$ cat src/rtl/mux_sram_bus_ctrl_if.sv
// Core request/response port and external SRAM pin bundle for mux_sram_bus_ctrl.
// The master modport is the controller's view; the slave modport is the core plus the SRAM pads.
interface mux_sram_bus_ctrl_if #(
  parameter int DATA_W = 4,
  parameter int ADDR_W = 7,
  parameter int AD_W   = 7
);
  localparam int NCHUNK  = (ADDR_W + AD_W - 1) / AD_W;
  localparam int CHUNK_W = (NCHUNK > 1) ? $clog2(NCHUNK) : 1;

  logic              req_valid;
  logic              req_ready;
  logic              req_we;
  logic [ADDR_W-1:0] req_addr;
  logic [DATA_W-1:0] req_wdata;
  logic              rsp_valid;
  logic [DATA_W-1:0] rsp_rdata;

  logic               pin_ale;
  logic [CHUNK_W-1:0] pin_ale_sel;
  logic [AD_W-1:0]    pin_ad;
  logic               pin_ad_oe;
  logic               pin_we_n;
  logic               pin_oe_n;
  logic [DATA_W-1:0]  pin_din;
  logic               pin_wait;

  modport master (
    input  req_valid, req_we, req_addr, req_wdata, pin_din, pin_wait,
    output req_ready, rsp_valid, rsp_rdata,
    output pin_ale, pin_ale_sel, pin_ad, pin_ad_oe, pin_we_n, pin_oe_n
  );

  modport slave (
    output req_valid, req_we, req_addr, req_wdata, pin_din, pin_wait,
    input  req_ready, rsp_valid, rsp_rdata,
    input  pin_ale, pin_ale_sel, pin_ad, pin_ad_oe, pin_we_n, pin_oe_n
  );
endinterface

$ cat src/rtl/mux_sram_bus_ctrl.sv
// Multiplexed address/data SRAM bus controller: chunked ALE address phase, waited data phase.
// Optional macro SRAM_ADDR_SKIP_EN skips the address phase when the address repeats.
module mux_sram_bus_ctrl #(
  parameter int DATA_W      = 4,
  parameter int ADDR_W      = 7,
  parameter int AD_W        = 7,
  parameter int WAIT_STATES = 0
) (
  input  logic                clk,
  input  logic                rst,
  mux_sram_bus_ctrl_if.master bus
);
  localparam int NCHUNK  = (ADDR_W + AD_W - 1) / AD_W;
  localparam int CHUNK_W = (NCHUNK > 1) ? $clog2(NCHUNK) : 1;
  localparam int PAD_W   = NCHUNK * AD_W;
  localparam int DCNT_W  = (WAIT_STATES > 0) ? $clog2(WAIT_STATES + 1) : 1;

  typedef enum logic [1:0] {S_IDLE, S_ADDR, S_DATA, S_TURN} state_t;

  state_t             r_state;
  state_t             w_state_nxt;
  logic [CHUNK_W-1:0] r_chunk;
  logic [CHUNK_W-1:0] w_chunk_nxt;
  logic [DCNT_W-1:0]  r_dcnt;
  logic [DCNT_W-1:0]  w_dcnt_nxt;

  logic              r_we;
  logic [ADDR_W-1:0] r_addr;
  logic [DATA_W-1:0] r_wdata;

  logic               r_req_ready;
  logic               r_rsp_valid;
  logic [DATA_W-1:0]  r_rdata;
  logic               r_ale;
  logic [CHUNK_W-1:0] r_ale_sel;
  logic [AD_W-1:0]    r_ad;
  logic               r_ad_oe;
  logic               r_we_n;
  logic               r_oe_n;

  logic               w_req_ready_nxt;
  logic               w_rsp_valid_nxt;
  logic [DATA_W-1:0]  w_rdata_nxt;
  logic               w_ale_nxt;
  logic [CHUNK_W-1:0] w_ale_sel_nxt;
  logic [AD_W-1:0]    w_ad_nxt;
  logic               w_ad_oe_nxt;
  logic               w_we_n_nxt;
  logic               w_oe_n_nxt;

  logic              w_accept;
  logic              w_last_chunk;
  logic              w_min_reached;
  logic              w_data_done;
  logic              w_skip;
  logic              w_we_eff;
  logic [ADDR_W-1:0] w_addr_eff;
  logic [DATA_W-1:0] w_wdata_eff;
  logic [PAD_W-1:0]  w_addr_pad;

  // r_req_ready rather than the state gates acceptance, so the first cycle after reset ignores req_valid
  assign w_accept      = (r_state == S_IDLE) && r_req_ready && bus.req_valid;
  assign w_last_chunk  = (r_chunk == CHUNK_W'(NCHUNK - 1));
  assign w_min_reached = (r_dcnt == DCNT_W'(WAIT_STATES));
  assign w_data_done   = w_min_reached && !bus.pin_wait;

`ifdef SRAM_ADDR_SKIP_EN
  logic [ADDR_W-1:0] r_last_addr;
  logic              r_last_valid;

  assign w_skip = r_last_valid && (bus.req_addr == r_last_addr);

  always_ff @(posedge clk or negedge rst) begin
    if (!rst) begin
      r_last_addr  <= '0;
      r_last_valid <= 1'b0;
    end else if ((r_state == S_ADDR) && w_last_chunk) begin
      r_last_addr  <= r_addr;
      r_last_valid <= 1'b1;
    end
  end
`else
  assign w_skip = 1'b0;
`endif

  // Pins are computed from the upcoming state so every output is a flop aligned with the state
  always_ff @(posedge clk or negedge rst) begin
    if (!rst) begin
      r_state     <= S_IDLE;
      r_chunk     <= '0;
      r_dcnt      <= '0;
      r_we        <= 1'b0;
      r_addr      <= '0;
      r_wdata     <= '0;
      r_req_ready <= 1'b0;
      r_rsp_valid <= 1'b0;
      r_rdata     <= '0;
      r_ale       <= 1'b0;
      r_ale_sel   <= '0;
      r_ad        <= '0;
      r_ad_oe     <= 1'b0;
      r_we_n      <= 1'b1;
      r_oe_n      <= 1'b1;
    end else begin
      r_state     <= w_state_nxt;
      r_chunk     <= w_chunk_nxt;
      r_dcnt      <= w_dcnt_nxt;
      r_we        <= w_we_eff;
      r_addr      <= w_addr_eff;
      r_wdata     <= w_wdata_eff;
      r_req_ready <= w_req_ready_nxt;
      r_rsp_valid <= w_rsp_valid_nxt;
      r_rdata     <= w_rdata_nxt;
      r_ale       <= w_ale_nxt;
      r_ale_sel   <= w_ale_sel_nxt;
      r_ad        <= w_ad_nxt;
      r_ad_oe     <= w_ad_oe_nxt;
      r_we_n      <= w_we_n_nxt;
      r_oe_n      <= w_oe_n_nxt;
    end
  end

  always_comb begin
    w_state_nxt = r_state;
    w_chunk_nxt = r_chunk;
    w_dcnt_nxt  = r_dcnt;
    case (r_state)
      S_IDLE: begin
        if (w_accept) begin
          w_chunk_nxt = '0;
          w_dcnt_nxt  = '0;
          w_state_nxt = w_skip ? S_DATA : S_ADDR;
        end
      end
      S_ADDR: begin
        if (w_last_chunk) begin
          w_state_nxt = S_DATA;
          w_dcnt_nxt  = '0;
        end else begin
          w_chunk_nxt = r_chunk + 1'b1;
        end
      end
      // The counter saturates at the minimum; from there pin_wait alone decides when to leave
      S_DATA: begin
        if (w_data_done) begin
          w_state_nxt = S_TURN;
        end else if (!w_min_reached) begin
          w_dcnt_nxt = r_dcnt + 1'b1;
        end
      end
      S_TURN:  w_state_nxt = S_IDLE;
      default: w_state_nxt = S_IDLE;
    endcase
  end

  assign w_we_eff    = w_accept ? bus.req_we    : r_we;
  assign w_addr_eff  = w_accept ? bus.req_addr  : r_addr;
  assign w_wdata_eff = w_accept ? bus.req_wdata : r_wdata;
  assign w_addr_pad  = PAD_W'(w_addr_eff);

  always_comb begin
    w_req_ready_nxt = 1'b0;
    w_rsp_valid_nxt = 1'b0;
    w_rdata_nxt     = r_rdata;
    w_ale_nxt       = 1'b0;
    w_ale_sel_nxt   = '0;
    w_ad_nxt        = '0;
    w_ad_oe_nxt     = 1'b0;
    w_we_n_nxt      = 1'b1;
    w_oe_n_nxt      = 1'b1;
    case (w_state_nxt)
      S_IDLE: w_req_ready_nxt = 1'b1;
      S_ADDR: begin
        w_ale_nxt     = 1'b1;
        w_ale_sel_nxt = w_chunk_nxt;
        w_ad_nxt      = AD_W'(w_addr_pad >> (AD_W * int'(w_chunk_nxt)));
        w_ad_oe_nxt   = 1'b1;
      end
      S_DATA: begin
        if (w_we_eff) begin
          w_ad_nxt    = AD_W'(w_wdata_eff);
          w_ad_oe_nxt = 1'b1;
          w_we_n_nxt  = 1'b0;
        end else begin
          w_oe_n_nxt  = 1'b0;
        end
      end
      S_TURN:  w_rsp_valid_nxt = 1'b1;
      default: w_req_ready_nxt = 1'b0;
    endcase
    if ((r_state == S_DATA) && (w_state_nxt == S_TURN) && !r_we) begin
      w_rdata_nxt = bus.pin_din;
    end
  end

  assign bus.req_ready   = r_req_ready;
  assign bus.rsp_valid   = r_rsp_valid;
  assign bus.rsp_rdata   = r_rdata;
  assign bus.pin_ale     = r_ale;
  assign bus.pin_ale_sel = r_ale_sel;
  assign bus.pin_ad      = r_ad;
  assign bus.pin_ad_oe   = r_ad_oe;
  assign bus.pin_we_n    = r_we_n;
  assign bus.pin_oe_n    = r_oe_n;
endmodule

$ cat src/flat_wrapper.sv
// flat-port wrapper written by rule: the top's interface ports become plain ports
module mux_sram_bus_ctrl_flat 
#(
  parameter int DATA_W      = 4,
  parameter int ADDR_W      = 7,
  parameter int AD_W        = 7,
  parameter int WAIT_STATES = 0
)
  (clk, rst, bus_req_valid, bus_req_we, bus_req_addr, bus_req_wdata, bus_pin_din, bus_pin_wait, bus_req_ready, bus_rsp_valid, bus_rsp_rdata, bus_pin_ale, bus_pin_ale_sel, bus_pin_ad, bus_pin_ad_oe, bus_pin_we_n, bus_pin_oe_n);
  mux_sram_bus_ctrl_if #(.DATA_W(DATA_W), .ADDR_W(ADDR_W), .AD_W(AD_W)) bus_i ();
  input  logic clk;
  input  logic rst;
  input wire logic [$bits(bus_i.req_valid)-1:0] bus_req_valid;
  input wire logic [$bits(bus_i.req_we)-1:0] bus_req_we;
  input wire logic [$bits(bus_i.req_addr)-1:0] bus_req_addr;
  input wire logic [$bits(bus_i.req_wdata)-1:0] bus_req_wdata;
  input wire logic [$bits(bus_i.pin_din)-1:0] bus_pin_din;
  input wire logic [$bits(bus_i.pin_wait)-1:0] bus_pin_wait;
  output wire logic [$bits(bus_i.req_ready)-1:0] bus_req_ready;
  output wire logic [$bits(bus_i.rsp_valid)-1:0] bus_rsp_valid;
  output wire logic [$bits(bus_i.rsp_rdata)-1:0] bus_rsp_rdata;
  output wire logic [$bits(bus_i.pin_ale)-1:0] bus_pin_ale;
  output wire logic [$bits(bus_i.pin_ale_sel)-1:0] bus_pin_ale_sel;
  output wire logic [$bits(bus_i.pin_ad)-1:0] bus_pin_ad;
  output wire logic [$bits(bus_i.pin_ad_oe)-1:0] bus_pin_ad_oe;
  output wire logic [$bits(bus_i.pin_we_n)-1:0] bus_pin_we_n;
  output wire logic [$bits(bus_i.pin_oe_n)-1:0] bus_pin_oe_n;
  assign bus_i.req_valid = bus_req_valid;
  assign bus_i.req_we = bus_req_we;
  assign bus_i.req_addr = bus_req_addr;
  assign bus_i.req_wdata = bus_req_wdata;
  assign bus_i.pin_din = bus_pin_din;
  assign bus_i.pin_wait = bus_pin_wait;
  assign bus_req_ready = bus_i.req_ready;
  assign bus_rsp_valid = bus_i.rsp_valid;
  assign bus_rsp_rdata = bus_i.rsp_rdata;
  assign bus_pin_ale = bus_i.pin_ale;
  assign bus_pin_ale_sel = bus_i.pin_ale_sel;
  assign bus_pin_ad = bus_i.pin_ad;
  assign bus_pin_ad_oe = bus_i.pin_ad_oe;
  assign bus_pin_we_n = bus_i.pin_we_n;
  assign bus_pin_oe_n = bus_i.pin_oe_n;
  mux_sram_bus_ctrl #(.DATA_W(DATA_W), .ADDR_W(ADDR_W), .AD_W(AD_W), .WAIT_STATES(WAIT_STATES)) u_core (.clk(clk), .rst(rst), .bus(bus_i));
endmodule
$ cat config.mk
export PLATFORM = asap7
export DESIGN_NAME = mux_sram_bus_ctrl_flat
export DESIGN_NICKNAME = d
export VERILOG_FILES = /design/src/rtl/mux_sram_bus_ctrl_if.sv /design/src/rtl/mux_sram_bus_ctrl.sv /design/src/flat_wrapper.sv
export SDC_FILE = /design/constraint.sdc
export NUM_CORES = 1
export LEC_CHECK = 0
export BUFFER_PORTS_ARGS = -buffer_cell BUFx2_ASAP7_75t_R
export CORE_ASPECT_RATIO = 1.5
export CORE_UTILIZATION = 28
export CORNER = WC
export CTS_BUF_LIST = BUFx2_ASAP7_75t_R BUFx4_ASAP7_75t_R BUFx8_ASAP7_75t_R
export DETAILED_ROUTE_END_ITERATION = 10
export GPL_TIMING_DRIVEN = 0
export HOLD_SLACK_MARGIN = 3.0
export MAX_ROUTING_LAYER = M5
export PLACE_DENSITY = 0.55
export RECOVER_POWER = 25
export SETUP_SLACK_MARGIN = 10.0
export SLEW_MARGIN = 10
export SYNTH_ARGS = -nofsm -noshare
export SYNTH_HDL_FRONTEND = slang
export SYNTH_SLANG_ARGS = --single-unit
$ cat constraint.sdc
# times in ps, capacitances in fF
create_clock -name clk -period 365 [get_ports clk]
set_input_delay 54.75 -clock clk [delete_from_list [all_inputs] [get_ports clk]]
set_output_delay 54.75 -clock clk [all_outputs]
set_load 2 [all_outputs]
==> results.md, run 1 <==
* DR vias at 1342
* Peak supply drop at 2248 uV
* FF+latch count, synth at 32
* Root Buffer: BUFx2
* Num Clock Sinks at 32
* Chip Width at 9.055 um
* Placeable core area at 72.03 um2
* Slowest-stage cell, CP: DFFASRHQNx1
* CP Cell Sequence: INVx2 -> OR4x1 -> BUFx6f -> BUFx12f -> BUFx12f -> NAND2x2 -> OA21x2
* Dpl cell area at 27.28 um2
* CTS tree: built
* Mapped Avg Cell Area at 0.1549 um2
* Period minus WS final at 365.4 ps
* Cell Int Power at 254.8 uW
* Number of maximum-capacitance violations at 0
* Delay-heaviest family, CP: buffers and inverters
* Drt total wl at 357 um
* Number of global-route vias before repair at 1315
* Critical Path Max Stage Delay at 103 ps
* # setup viols final at 3
* RSZ-0062 raised after global routing: yes
* Starting Density at 29.03%
* Area of the mapped netlist at 20.91 um2
* Nets@finish at 246
* Sequential-to-total area share from yosys stat at 58.02%
* Fin. max-slew vios at 0
* Gr usage total at 5.547%
* Die Y at 12.58 um
* Adder-Cell Fraction of Synth Area at 0%
* Period utilisation layout at 100.1%
* Crit end category: register
* DRC marker count from the first detailed-route iteration at 45
* Worst-skew pair later-pin latency at 74 ps
* Worst Path Buf+Inv at 4
* Switch share at 33.01%
* GRT overflow at 0
* First drt pass iteration count at 2
* Clock share of power at 10.2%
* Hpwl dp at 253.2 um
* Critical Path RT at 412 ps
* First-pass GRT wire length at 593 um
* Worst-margin pin slew at 218.4 ps
* Critical Path Fanout Max at 6
* Crit path top cell by count: BUFx12f
* Cells after synthesis at 135
* # fillers at 390
* Routability cong. at 0.5158
* Combinational power share at 49.4%
* Clock-pin transition on the worst setup and hold timing paths at 43 ps
* Placed insts at 278
* Ys Warns at 1
* Cell area after layout at 29.74 um2
* WP data arrival at 413 ps
* Clock skew at 6.950 ps
* Vias per std cell at 4.444
* Area leader, netlist: DFFASRHQNx1
* Top cells by area, synth: DFFASRHQNx1, NAND2x1, OA21x2
* Most frequent cells in the layout: BUFx2, DFFASRHQNx1, TIEHIx1, INVx1, OA21x2
* Hold Crit Class: in2reg
* Antenna fix cells at 0
* Hold WS at 10.43 ps
* Failing checks: negative setup slack
* Main combinational cell family by area after synthesis: simple AND/OR/NAND/NOR gates
* Final hold violation count at 0
* Xor/xnor share of the synthesized area at 0%
* Outcome: finished with violations
* Port bufs at 36
* Max Clock Freq at 2.736 GHz
* Pwr/cell area at 12800 nW/um2
* Sw power at 125.7 uW
* Post-route DRC at 0
* Num CTS Buffers at 5
* Post-DRT Antenna Nets at 0
* Area grow syn2layout at 42.26%
* Library cells used by synthesis at 23
* Critical path class: reg2reg
* Crit start category: register
* H-tree Lvls at 2
* Site row count at 38
* Die ar. at 113.9 um2
* Post-synthesis simple-gate area fraction at 14.99%
* Post-synthesis compound-gate area fraction at 12.13%
* Worst rel slew slack at 31.76%
* Routed WL per cell at 1.182 um
* Clock Tree Buf Depth at 2
* Leakage power at 0.2870 uW
* Most common cell after layout, fill and taps aside: BUFx2
* Yosys top cell area share at 58.02%
* Reg power frac at 40.4%
* Setup TNS at -0.9757 ps
* Final std cells w/o fill at 302
* Fraction of layout cells with a size suffix above 1 at 50.88%
* Largest net degree at the start of global routing at 33
* Top-Level Pins at 38
* Setup ws final at -0.4350 ps
-- state kept, by name, summed over array words and instances, names as in the netlist --
name                  count
u_core.bus.rsp_valid      1
u_core.bus.pin_ad         7
u_core.bus.pin_oe_n       1
u_core.bus.pin_ad_oe      1
u_core.bus.req_ready      1
u_core.bus.pin_we_n       1
u_core.r_state            2
u_core.bus.rsp_rdata      4
u_core.r_we               1
u_core.bus.pin_ale        1
u_core.r_wdata            4
u_core.r_chunk            1
u_core.r_addr             7
-- routing by layer --
metal	wire [um]	track usage (%)	up-vias
M1	-	-	551
M2	128	8.038	707
M3	176	8.639	59
M4	29	1.826	25
M5	22	2.342	0
M6	0	-	0
M7	0	-	-
-- Yosys cell counts --
cell,n
OA211x2,4
BUFx2,5
OR4x2,1
TIEHIx1,1
NAND2x1,16
NOR2x1,2
INVx3,1
BUFx3,3
OA21x2,12
TIELOx1,1
DFFASRHQNx1,32
OR2x4,1
AND2x2,5
AND3x1,3
AO32x1,4
BUFx12f,2
AO21x1,3
AOI21x1,1
OR2x2,6
BUFx6f,4
INVx1,25
OR4x1,1
INVx2,2
-- through the flow --
stage / util, % / worst slack [ps] / total power (uW)
2_1_floorplan: - / -1.352 / 296.3
3_3_place_gp: 37.87 / -23.83 / 332.9
3_5_place_dp: 37.87 / -22.84 / 333.8
4_1_cts: 40.14 / -1.525 / 384.4
5_1_grt: 41.30 / -14.36 / 397.8
6_report: 41.30 / -0.4350 / 380.8
-- power by group through the flow --
stage	sequential, uW	combinational [uW]	clock [uW]
5_1_grt	156	199	42.5
6_report	154	188	38.9
3_5_place_dp	156	177	0
3_3_place_gp	156	177	0
2_1_floorplan	154	142	0
4_1_cts	153	191	40.2
-- final timing paths --
path                                   startpoint             endpoint  slack (ps)  cells after the start
worst min register to register     u_core.r_chunk       u_core.r_chunk          86                      1
min in group asynchronous                     rst    u_core.r_wdata[2]          13                      1
worst max-delay path            u_core.r_state[0]    u_core.r_wdata[0]        -0.4                      7
worst max register to register  u_core.r_state[0]    u_core.r_wdata[0]        -0.4                      7
max in group asynchronous                     rst  u_core.bus.pin_oe_n         248                      1
worst min-delay path              bus_req_addr[4]     u_core.r_addr[4]          10                      2
-- cells by family (layout without fill, tap and decap cells) --
| kind of cell | count (synthesis) | count (layout) |
|---|---|---|
| other cells | 2 | 33 |
| buf+inv | 42 | 102 |
| compound gates | 24 | 24 |
| simple gates | 35 | 35 |
| flops | 32 | 32 |
-- repair_timing --
action                                 in CTS  in global routing
hold buffers                                2                  8
gates cloned                                0                  1
endpoints found under the hold margin       2                  8
setup buffers                              10                  1
resized for setup                           4                  8
setup endpoints to repair                  19                 17
pin swaps                                   6                  5
-- area by class of cell --
cell class	count	area (um2)	share of cell area (%)
well taps	76	2.216	7.451
repair buffers	58	4.651	15.64
clock inverters	1	0.05832	0.1961
inverters	28	1.283	4.314
tie cells	33	1.443	4.853
clock buffers	6	0.4374	1.471
multi-input cells	59	6.197	20.83
plain buffers	9	1.327	4.461
flip-flops and latches	32	12.13	40.78
-- worst register-to-register path: stages, from the launching register on --
cell and delay [ps]:
DFFASRHQNx1 103, INVx2 23, OR4x1 67, BUFx6f 37, BUFx12f 30, BUFx12f 30
NAND2x2 15, OA21x2 34
Note: power is estimated with default switching activity, not from simulation.
==> run 2: changes to the inputs <==
Settings changed: TNS_END_PERCENT set to 10.
==> run 2 against run 1 <==
Compared with the run above:
- the run still ends with negative setup slack unresolved
- via count grew 2.5%
- die area is the same
- setup slack lost 0.38 ps
- worst hold slack lost 1.4 ps
- total power grew 3.6%
- sequential power is essentially flat
- largest power group unchanged
==> results.md, run 2 (same netlist as run 1, synthesis figures left out) <==
* Outcome: finished with violations
* Failing checks: negative setup slack
* Reg2Reg Depth at 7 (unchanged)
* Post-DRT Antenna Nets at 0 (unchanged)
* Clock-pin transition on the worst setup and hold timing paths at 46 ps (+3 ps)
* Root Buffer: BUFx2
* First-pass GRT wire length at 599 um (+1.0%)
* Drt total wl at 368 um (+3.1%)
* GRT overflow at 0 (unchanged)
* CTS tree: built
* M3 usage at 8.480% (-0.16 points)
* DRC marker count from the first detailed-route iteration at 41 (-8.9%)
* Switch share at 32.10% (-0.91 points)
* Reg power frac at 38.9% (-1.5 points)
* Worst rel slew slack at 31.40% (-0.37 points)
* Hpwl dp at 258 um (+1.9%)
* Fraction of layout cells with a size suffix above 1 at 50.66% (-0.22 points)
* Vias per std cell at 4.541 (+2.2%)
* H-tree Lvls at 2 (unchanged)
* Gr usage total at 5.553% (+0.0060 points)
* Starting Density at 29.03% (unchanged)
* M4 global-route usage at 1.900% (+0.075 points)
* Clock Tree Buf Depth at 2 (unchanged)
* Period minus WS final at 365.8 ps (+0.3777 ps)
* Combinational power share at 48.8% (-0.6 points)
* First drt pass iteration count at 2 (unchanged)
* Chip Width at 9.055 um (unchanged)
* R2r setup slk at -0.8 ps (about the same)
* Most common cell after layout, fill and taps aside: BUFx2
* Dpl cell area at 27.10 um2 (-0.64%)
* Clock share of power at 12.3% (+2.1 points)
* Site row count at 38 (unchanged)
* Setup ws final at -0.8127 ps (-0.3777 ps)
* Hold Crit Class: in2reg
* Clock skew at 6.470 ps (-0.4793 ps)
* Fin. max-slew vios at 0 (unchanged)
* # fillers at 423 (+8.5%)
* Largest net degree at the start of global routing at 33 (unchanged)
* Area grow syn2layout at 42.95%
* Num CTS Buffers at 5 (unchanged)
* Cell count of the worst hold path at 2 (unchanged)
* Port bufs at 36 (unchanged)
* M2 global-route usage at 8.025% (-0.014 points)
* Nets@finish at 246 (unchanged)
* Die Y at 12.58 um (unchanged)
* Critical Path Fanout Max at 6 (unchanged)
* Gr busiest metal: M3
* Antenna fix cells at 0 (unchanged)
* Critical Path RT at 411 ps (-2 ps)
* Worst-margin pin slew at 219.5 ps (+1.174 ps)
* Pwr/cell area at 13200 nW/um2 (+3.1%)
* Period utilisation layout at 100.2% (+0.10 points)
* Routed WL per cell at 1.215 um (+2.7%)
* Num Clock Sinks at 32 (unchanged)
* Crit end category: register
* Placeable core area at 72.03 um2 (unchanged)
* DR vias at 1376 (+2.5%)
* RSZ-0062 raised after global routing: yes
* Cell Int Power at 267.5 uW (+5.0%)
* Max Clock Freq at 2.734 GHz (-0.10%)
* Hold path start: bus_req_addr[4]
* Peak supply drop at 2085 uV (-7.2%)
* Number of global-route vias before repair at 1332 (+1.3%)
* Worst-skew pair later-pin latency at 74 ps (about the same)
* Crit start category: register
* Core Util, Final at 41.50% (+0.20 points)
* Post-route DRC at 0 (unchanged)
* Top-Level Pins at 38 (unchanged)
* Most frequent cells in the layout: BUFx2, DFFASRHQNx1, TIEHIx1, INVx1, OA21x2
* Area of the multi-input gates at 6.138 um2 (-0.94%)
* # setup viols final at 2 (-1)
* Die ar. at 113.9 um2 (unchanged)
* Reg-to-reg endpoint: u_core.bus.pin_ad[2]
* Sw power at 126.6 uW (+0.72%)
* Critical path class: reg2reg
* Hold path endpoint: u_core.r_addr[4]
* Number of maximum-capacitance violations at 0 (unchanged)
* Routability cong. at 0.5128 (-0.58%)
* Register Area at 12.13 um2 (unchanged)
* WP data arrival at 411 ps (about the same)
* Worst R2R Start: u_core.r_state[0]
* Cell area after layout at 29.89 um2 (+0.49%)
* Leakage power at 0.2926 uW (+2.0%)
* Final hold violation count at 0 (unchanged)
-- run 2: cell type report --
type                            count  share of cell area [%]
Inverter                           28                   4.293
Clock buffer                        8                   2.293
Timing Repair Buffer               55                   14.54
Buffer                             12                   5.512
Tap cell                           76                   7.415
Tie cell                           33                   4.829
Sequential cell                    32                   40.59
Multi-Input combinational cell     59                   20.54
-- run 2: worst max-delay path by stage --
| stage | start | endpoint | slack, ps | cells past startpoint |
|---|---|---|---|---|
| 5_1_grt | u_core.r_state[0] | u_core.bus.pin_ad[2] | -12 | 7 |
| 3_3_place_gp | u_core.r_state[0] | u_core.bus.pin_ad[0] | -23 | 7 |
| 2_1_floorplan | u_core.r_state[1] | u_core.bus.pin_ad[0] | -1 | 7 |
| 4_1_cts | u_core.r_state[0] | u_core.bus.pin_ad[1] | -4 | 7 |
| 3_5_place_dp | u_core.r_state[0] | u_core.bus.pin_ad[1] | -25 | 7 |
| 6_report | u_core.r_state[0] | u_core.bus.pin_ad[2] | -0.8 | 7 |
-- run 2: critical path, stage by stage, from the launching register on --
cell	delay (ps)
DFFASRHQNx1	102
INVx2	22
OR4x1	65
BUFx6f	36
BUFx12f	31
NAND2x2	16
AO32x1	38
BUFx3	25
-- run 2: per-stage QoR --
| step | std cells | hold slack, ps | power (uW) | setup TNS [ps] | setup slack (ps) |
|---|---|---|---|---|---|
| after floorplan | 166 | 11.91 | 292.6 | -4.056 | -1.352 |
| after global placement | 278 | 88.18 | 329.2 | -124.7 | -23.32 |
| after detailed placement | 278 | 90.55 | 330.1 | -130.4 | -24.71 |
| after CTS | 292 | 4.806 | 388.2 | -13.01 | -4.190 |
| after global routing | 303 | 3.181 | 412.8 | -87.99 | -12.37 |
| final | 303 | 9.076 | 394.4 | -1.340 | -0.8127 |
-- run 2: repair_timing --
action | in CTS | in global routing
setup buffers | 6 | 2
gates resized for setup | 4 | 12
hold buffers | 0 | 9
endpoints found under the hold margin | 0 | 9
cloned | 0 | 2
pin swaps | 2 | 5
setup endpoints to repair | 19 | 11
-- run 2: power by group through the flow --
stage / clock network (uW) / registers (uW) / logic [uW]
2_1_floorplan: 0 / 153 / 140
3_3_place_gp: 0 / 155 / 174
3_5_place_dp: 0 / 155 / 175
4_1_cts: 49.3 / 152 / 187
5_1_grt: 52.6 / 156 / 204
6_report: 48.4 / 154 / 192
-- run 2: layer usage --
| layer | wire (um) | vias up | share of wire [%] |
|---|---|---|---|
| M7 | 0 | - | 0 |
| M6 | 0 | 0 | 0 |
| M5 | 23 | 0 | 6.3 |
| M4 | 25 | 29 | 6.8 |
| M3 | 196 | 62 | 53 |
| M2 | 122 | 733 | 33 |
| M1 | - | 552 | - |
==> run 3: changes to the inputs <==
Settings changed: CORE_ASPECT_RATIO 1.5 to 0.5.
==> run 3 against run 2 <==
Compared with the run above:
- the flow now finishes without violations
- register-to-register slack better by 7 ps
- design area shrank 6.3%
- die area is 1.2% higher
- critical path type unchanged
- total power fell by 1.2%
- clock skew decreased by 2.3 ps
- cell count down 13%
- critical endpoint is now u_core.bus.pin_ad[4]
- non-clock buffer count shrank 7
==> results.md, run 3 (same netlist as run 1, synthesis figures left out) <==
* Outcome: complete, no violations
* Largest net degree at the start of global routing at 33 (unchanged)
* # fillers at 352 (-17%)
* Max Clock Freq at 2.786 GHz (+1.9%)
* Combinational power share at 48.8% (about the same)
* Routed WL per cell at 1.316 um (+8.3%)
* Hpwl dp at 253.4 um (-1.8%)
* Starting Density at 28.97% (-0.059 points)
* Worst R2R Start: u_core.r_state[0]
* First-pass GRT wire length at 580 um (-3.2%)
* Clock share of power at 12.0% (-0.3 points)
* Worst-skew pair later-pin latency at 76 ps (+2 ps)
* H-tree Lvls at 2 (unchanged)
* DRC marker count from the first detailed-route iteration at 19 (-54%)
* Fraction of layout cells with a size suffix above 1 at 47.03% (-3.6 points)
* DR vias at 1349 (-2.0%)
* CP Cell Sequence: INVx2 -> OR4x1 -> BUFx6f -> BUFx6f -> NAND2x1 -> OA211x2 -> BUFx6f
* Hold path endpoint: u_core.r_wdata[3]
* Clock skew at 4.179 ps (-2.291 ps)
* Gr usage total at 5.280% (-0.27 points)
* Post-DRT Antenna Nets at 0 (unchanged)
* Post-route DRC at 0 (unchanged)
* WP data arrival at 409 ps (-3 ps)
* RSZ-0062 raised after global routing: yes
* GRT overflow at 0 (unchanged)
* Register Area at 12.13 um2 (unchanged)
* Num Clock Sinks at 32 (unchanged)
* Root Buffer: BUFx4
* Pwr/cell area at 13910 nW/um2 (+5.4%)
* Overall power at 389.5 uW (-1.2%)
* Reg-to-reg endpoint: u_core.bus.pin_ad[4]
* Site row count at 22 (-42%)
* Top-Level Pins at 38 (unchanged)
* Peak supply drop at 3421 uV (+64%)
* Die ar. at 115.3 um2 (+1.2%)
* Final hold violation count at 0 (unchanged)
* Worst Path Buf+Inv at 4 (unchanged)
* Hold WS at 8.823 ps (-0.2522 ps)
* Most frequent cells in the layout: BUFx2, DFFASRHQNx1, TIEHIx1, INVx1
* Chip Width at 14.22 um (+57%)
* Vias per std cell at 5.129 (+13%)
* Antenna fix cells at 0 (unchanged)
* Nets@finish at 239 (-2.8%)
* Critical Path Max Stage Delay at 96 ps (-6 ps)
* Critical Path RT at 415 ps (+4 ps)
* Period utilisation layout at 98.33% (-1.9 points)
* Drt total wl at 346 um (-6.0%)
* Area grow syn2layout at 33.96%
* Clock-pin transition on the worst setup and hold timing paths at 30 ps (-16 ps)
* Reg2Reg Depth at 7 (unchanged)
* Cell Int Power at 265.9 uW (-0.58%)
* Switch share at 31.65% (-0.45 points)
* Fin. max-slew vios at 0 (unchanged)
* # setup viols final at 0 (-2)
* Period minus WS final at 358.9 ps (-6.896 ps)
* Die Y at 8.110 um (-36%)
* R2r setup slk at 6 ps (+7 ps)
* Placeable core area at 72.17 um2 (+0.20%)
* Area of the multi-input gates at 5.905 um2 (-3.8%)
* Worst-margin pin slew at 217.5 ps (-2.040 ps)
* Crit end category: register
* Hold path start: bus_req_wdata[3]
* Hold Crit Class: in2reg
* Clock Tree Buf Depth at 2 (unchanged)
* Crit start category: register
* Num CTS Buffers at 5 (unchanged)
* Routability cong. at 0.5274 (+2.8%)
* Cell count of the worst hold path at 2 (unchanged)
* Placed insts at 246 (-12%)
* First drt pass iteration count at 2 (unchanged)
* Number of global-route vias before repair at 1285 (-3.5%)
* Pre-CTS WS at -20.70 ps (+4.008 ps)
* Setup ws final at 6.083 ps (+6.896 ps)
* Slowest-stage cell, CP: DFFASRHQNx1
* Sw power at 123.3 uW (-2.6%)
* CTS tree: built
* Worst rel slew slack at 32.03% (+0.64 points)
* Critical Path Fanout Max at 6 (unchanged)
* Final std cells w/o fill at 263 (-13%)
* Number of maximum-capacitance violations at 0 (unchanged)
* Crit path top cell by count: BUFx6f
* Leakage power at 0.2791 uW (-4.6%)
* Reg power frac at 39.1% (+0.2 points)
* Most common cell after layout, fill and taps aside: BUFx2
* Critical path class: reg2reg
* Port bufs at 36 (unchanged)
* Delay-heaviest family, CP: buffers and inverters
run 3: per-layer routing:
layer | global-route usage (%) | vias up | wire (um)
M3 | 7.098 | 63 | 153
M5 | 2.944 | 0 | 35
M6 | - | 0 | 0
M7 | - | - | 0
M1 | - | 537 | -
M2 | 8.341 | 713 | 134
M4 | 1.861 | 36 | 23
run 3: power groups by stage:
| stage | clock, uW | sequential (uW) | combinational (uW) |
|---|---|---|---|
| 6_report | 46.9 | 152 | 190 |
| 5_1_grt | 50.7 | 154 | 200 |
| 4_1_cts | 48.1 | 152 | 192 |
| 3_5_place_dp | 0 | 155 | 175 |
| 3_3_place_gp | 0 | 155 | 174 |
| 2_1_floorplan | 0 | 153 | 140 |
run 3: worst reg2reg max path, stage delays in order, from the launching register on:
cell	delay (ps)
DFFASRHQNx1	96
INVx2	20
OR4x1	65
BUFx6f	37
BUFx6f	30
NAND2x1	19
OA211x2	44
BUFx6f	23
run 3: final cells by class:
| type | count | share of cell area (%) |
|---|---|---|
| Sequential cell | 32 | 43.31 |
| Tie cell | 33 | 5.154 |
| Timing Repair Buffer | 47 | 13.12 |
| Multi-Input combinational cell | 59 | 21.08 |
| Inverter | 28 | 4.581 |
| Buffer | 13 | 5.882 |
| Tap cell | 44 | 4.581 |
| Clock inverter | 1 | 0.2082 |
| Clock buffer | 6 | 2.082 |
run 3: how the worst max path moves through the flow:
stage	to	from	cells past startpoint	slack (ps)
after CTS	u_core.bus.pin_ad[1]	u_core.r_state[0]	7	5
after floorplan	u_core.bus.pin_ad[0]	u_core.r_state[1]	7	-1
after global placement	u_core.bus.pin_ad[2]	u_core.r_state[1]	7	-18
final	u_core.bus.pin_ad[4]	u_core.r_state[0]	7	6
after detailed placement	u_core.bus.pin_ad[2]	u_core.r_state[0]	7	-21
after global routing	u_core.bus.pin_ad[6]	u_core.r_state[0]	7	-1
run 3: stage by stage:
stage | setup TNS (ps) | instance area [um2] | utilization, %
global placement | -97.97 | 26.17 | 36.26
detailed placement | -109.3 | 26.17 | 36.26
CTS | 0 | 27.92 | 38.69
global route | -4.892 | 28.01 | 38.81
floorplan | -4.056 | 22.26 | -
finish | 0 | 28.01 | 38.81
run 3: timing repair:
action,4_1_cts,5_1_grt
gates cloned,1,0
setup buffers,10,0
endpoints found under the setup margin,16,13
hold buffers,0,0
endpoints found under the hold margin,0,0
gates resized for setup,3,3
pin swaps,2,4
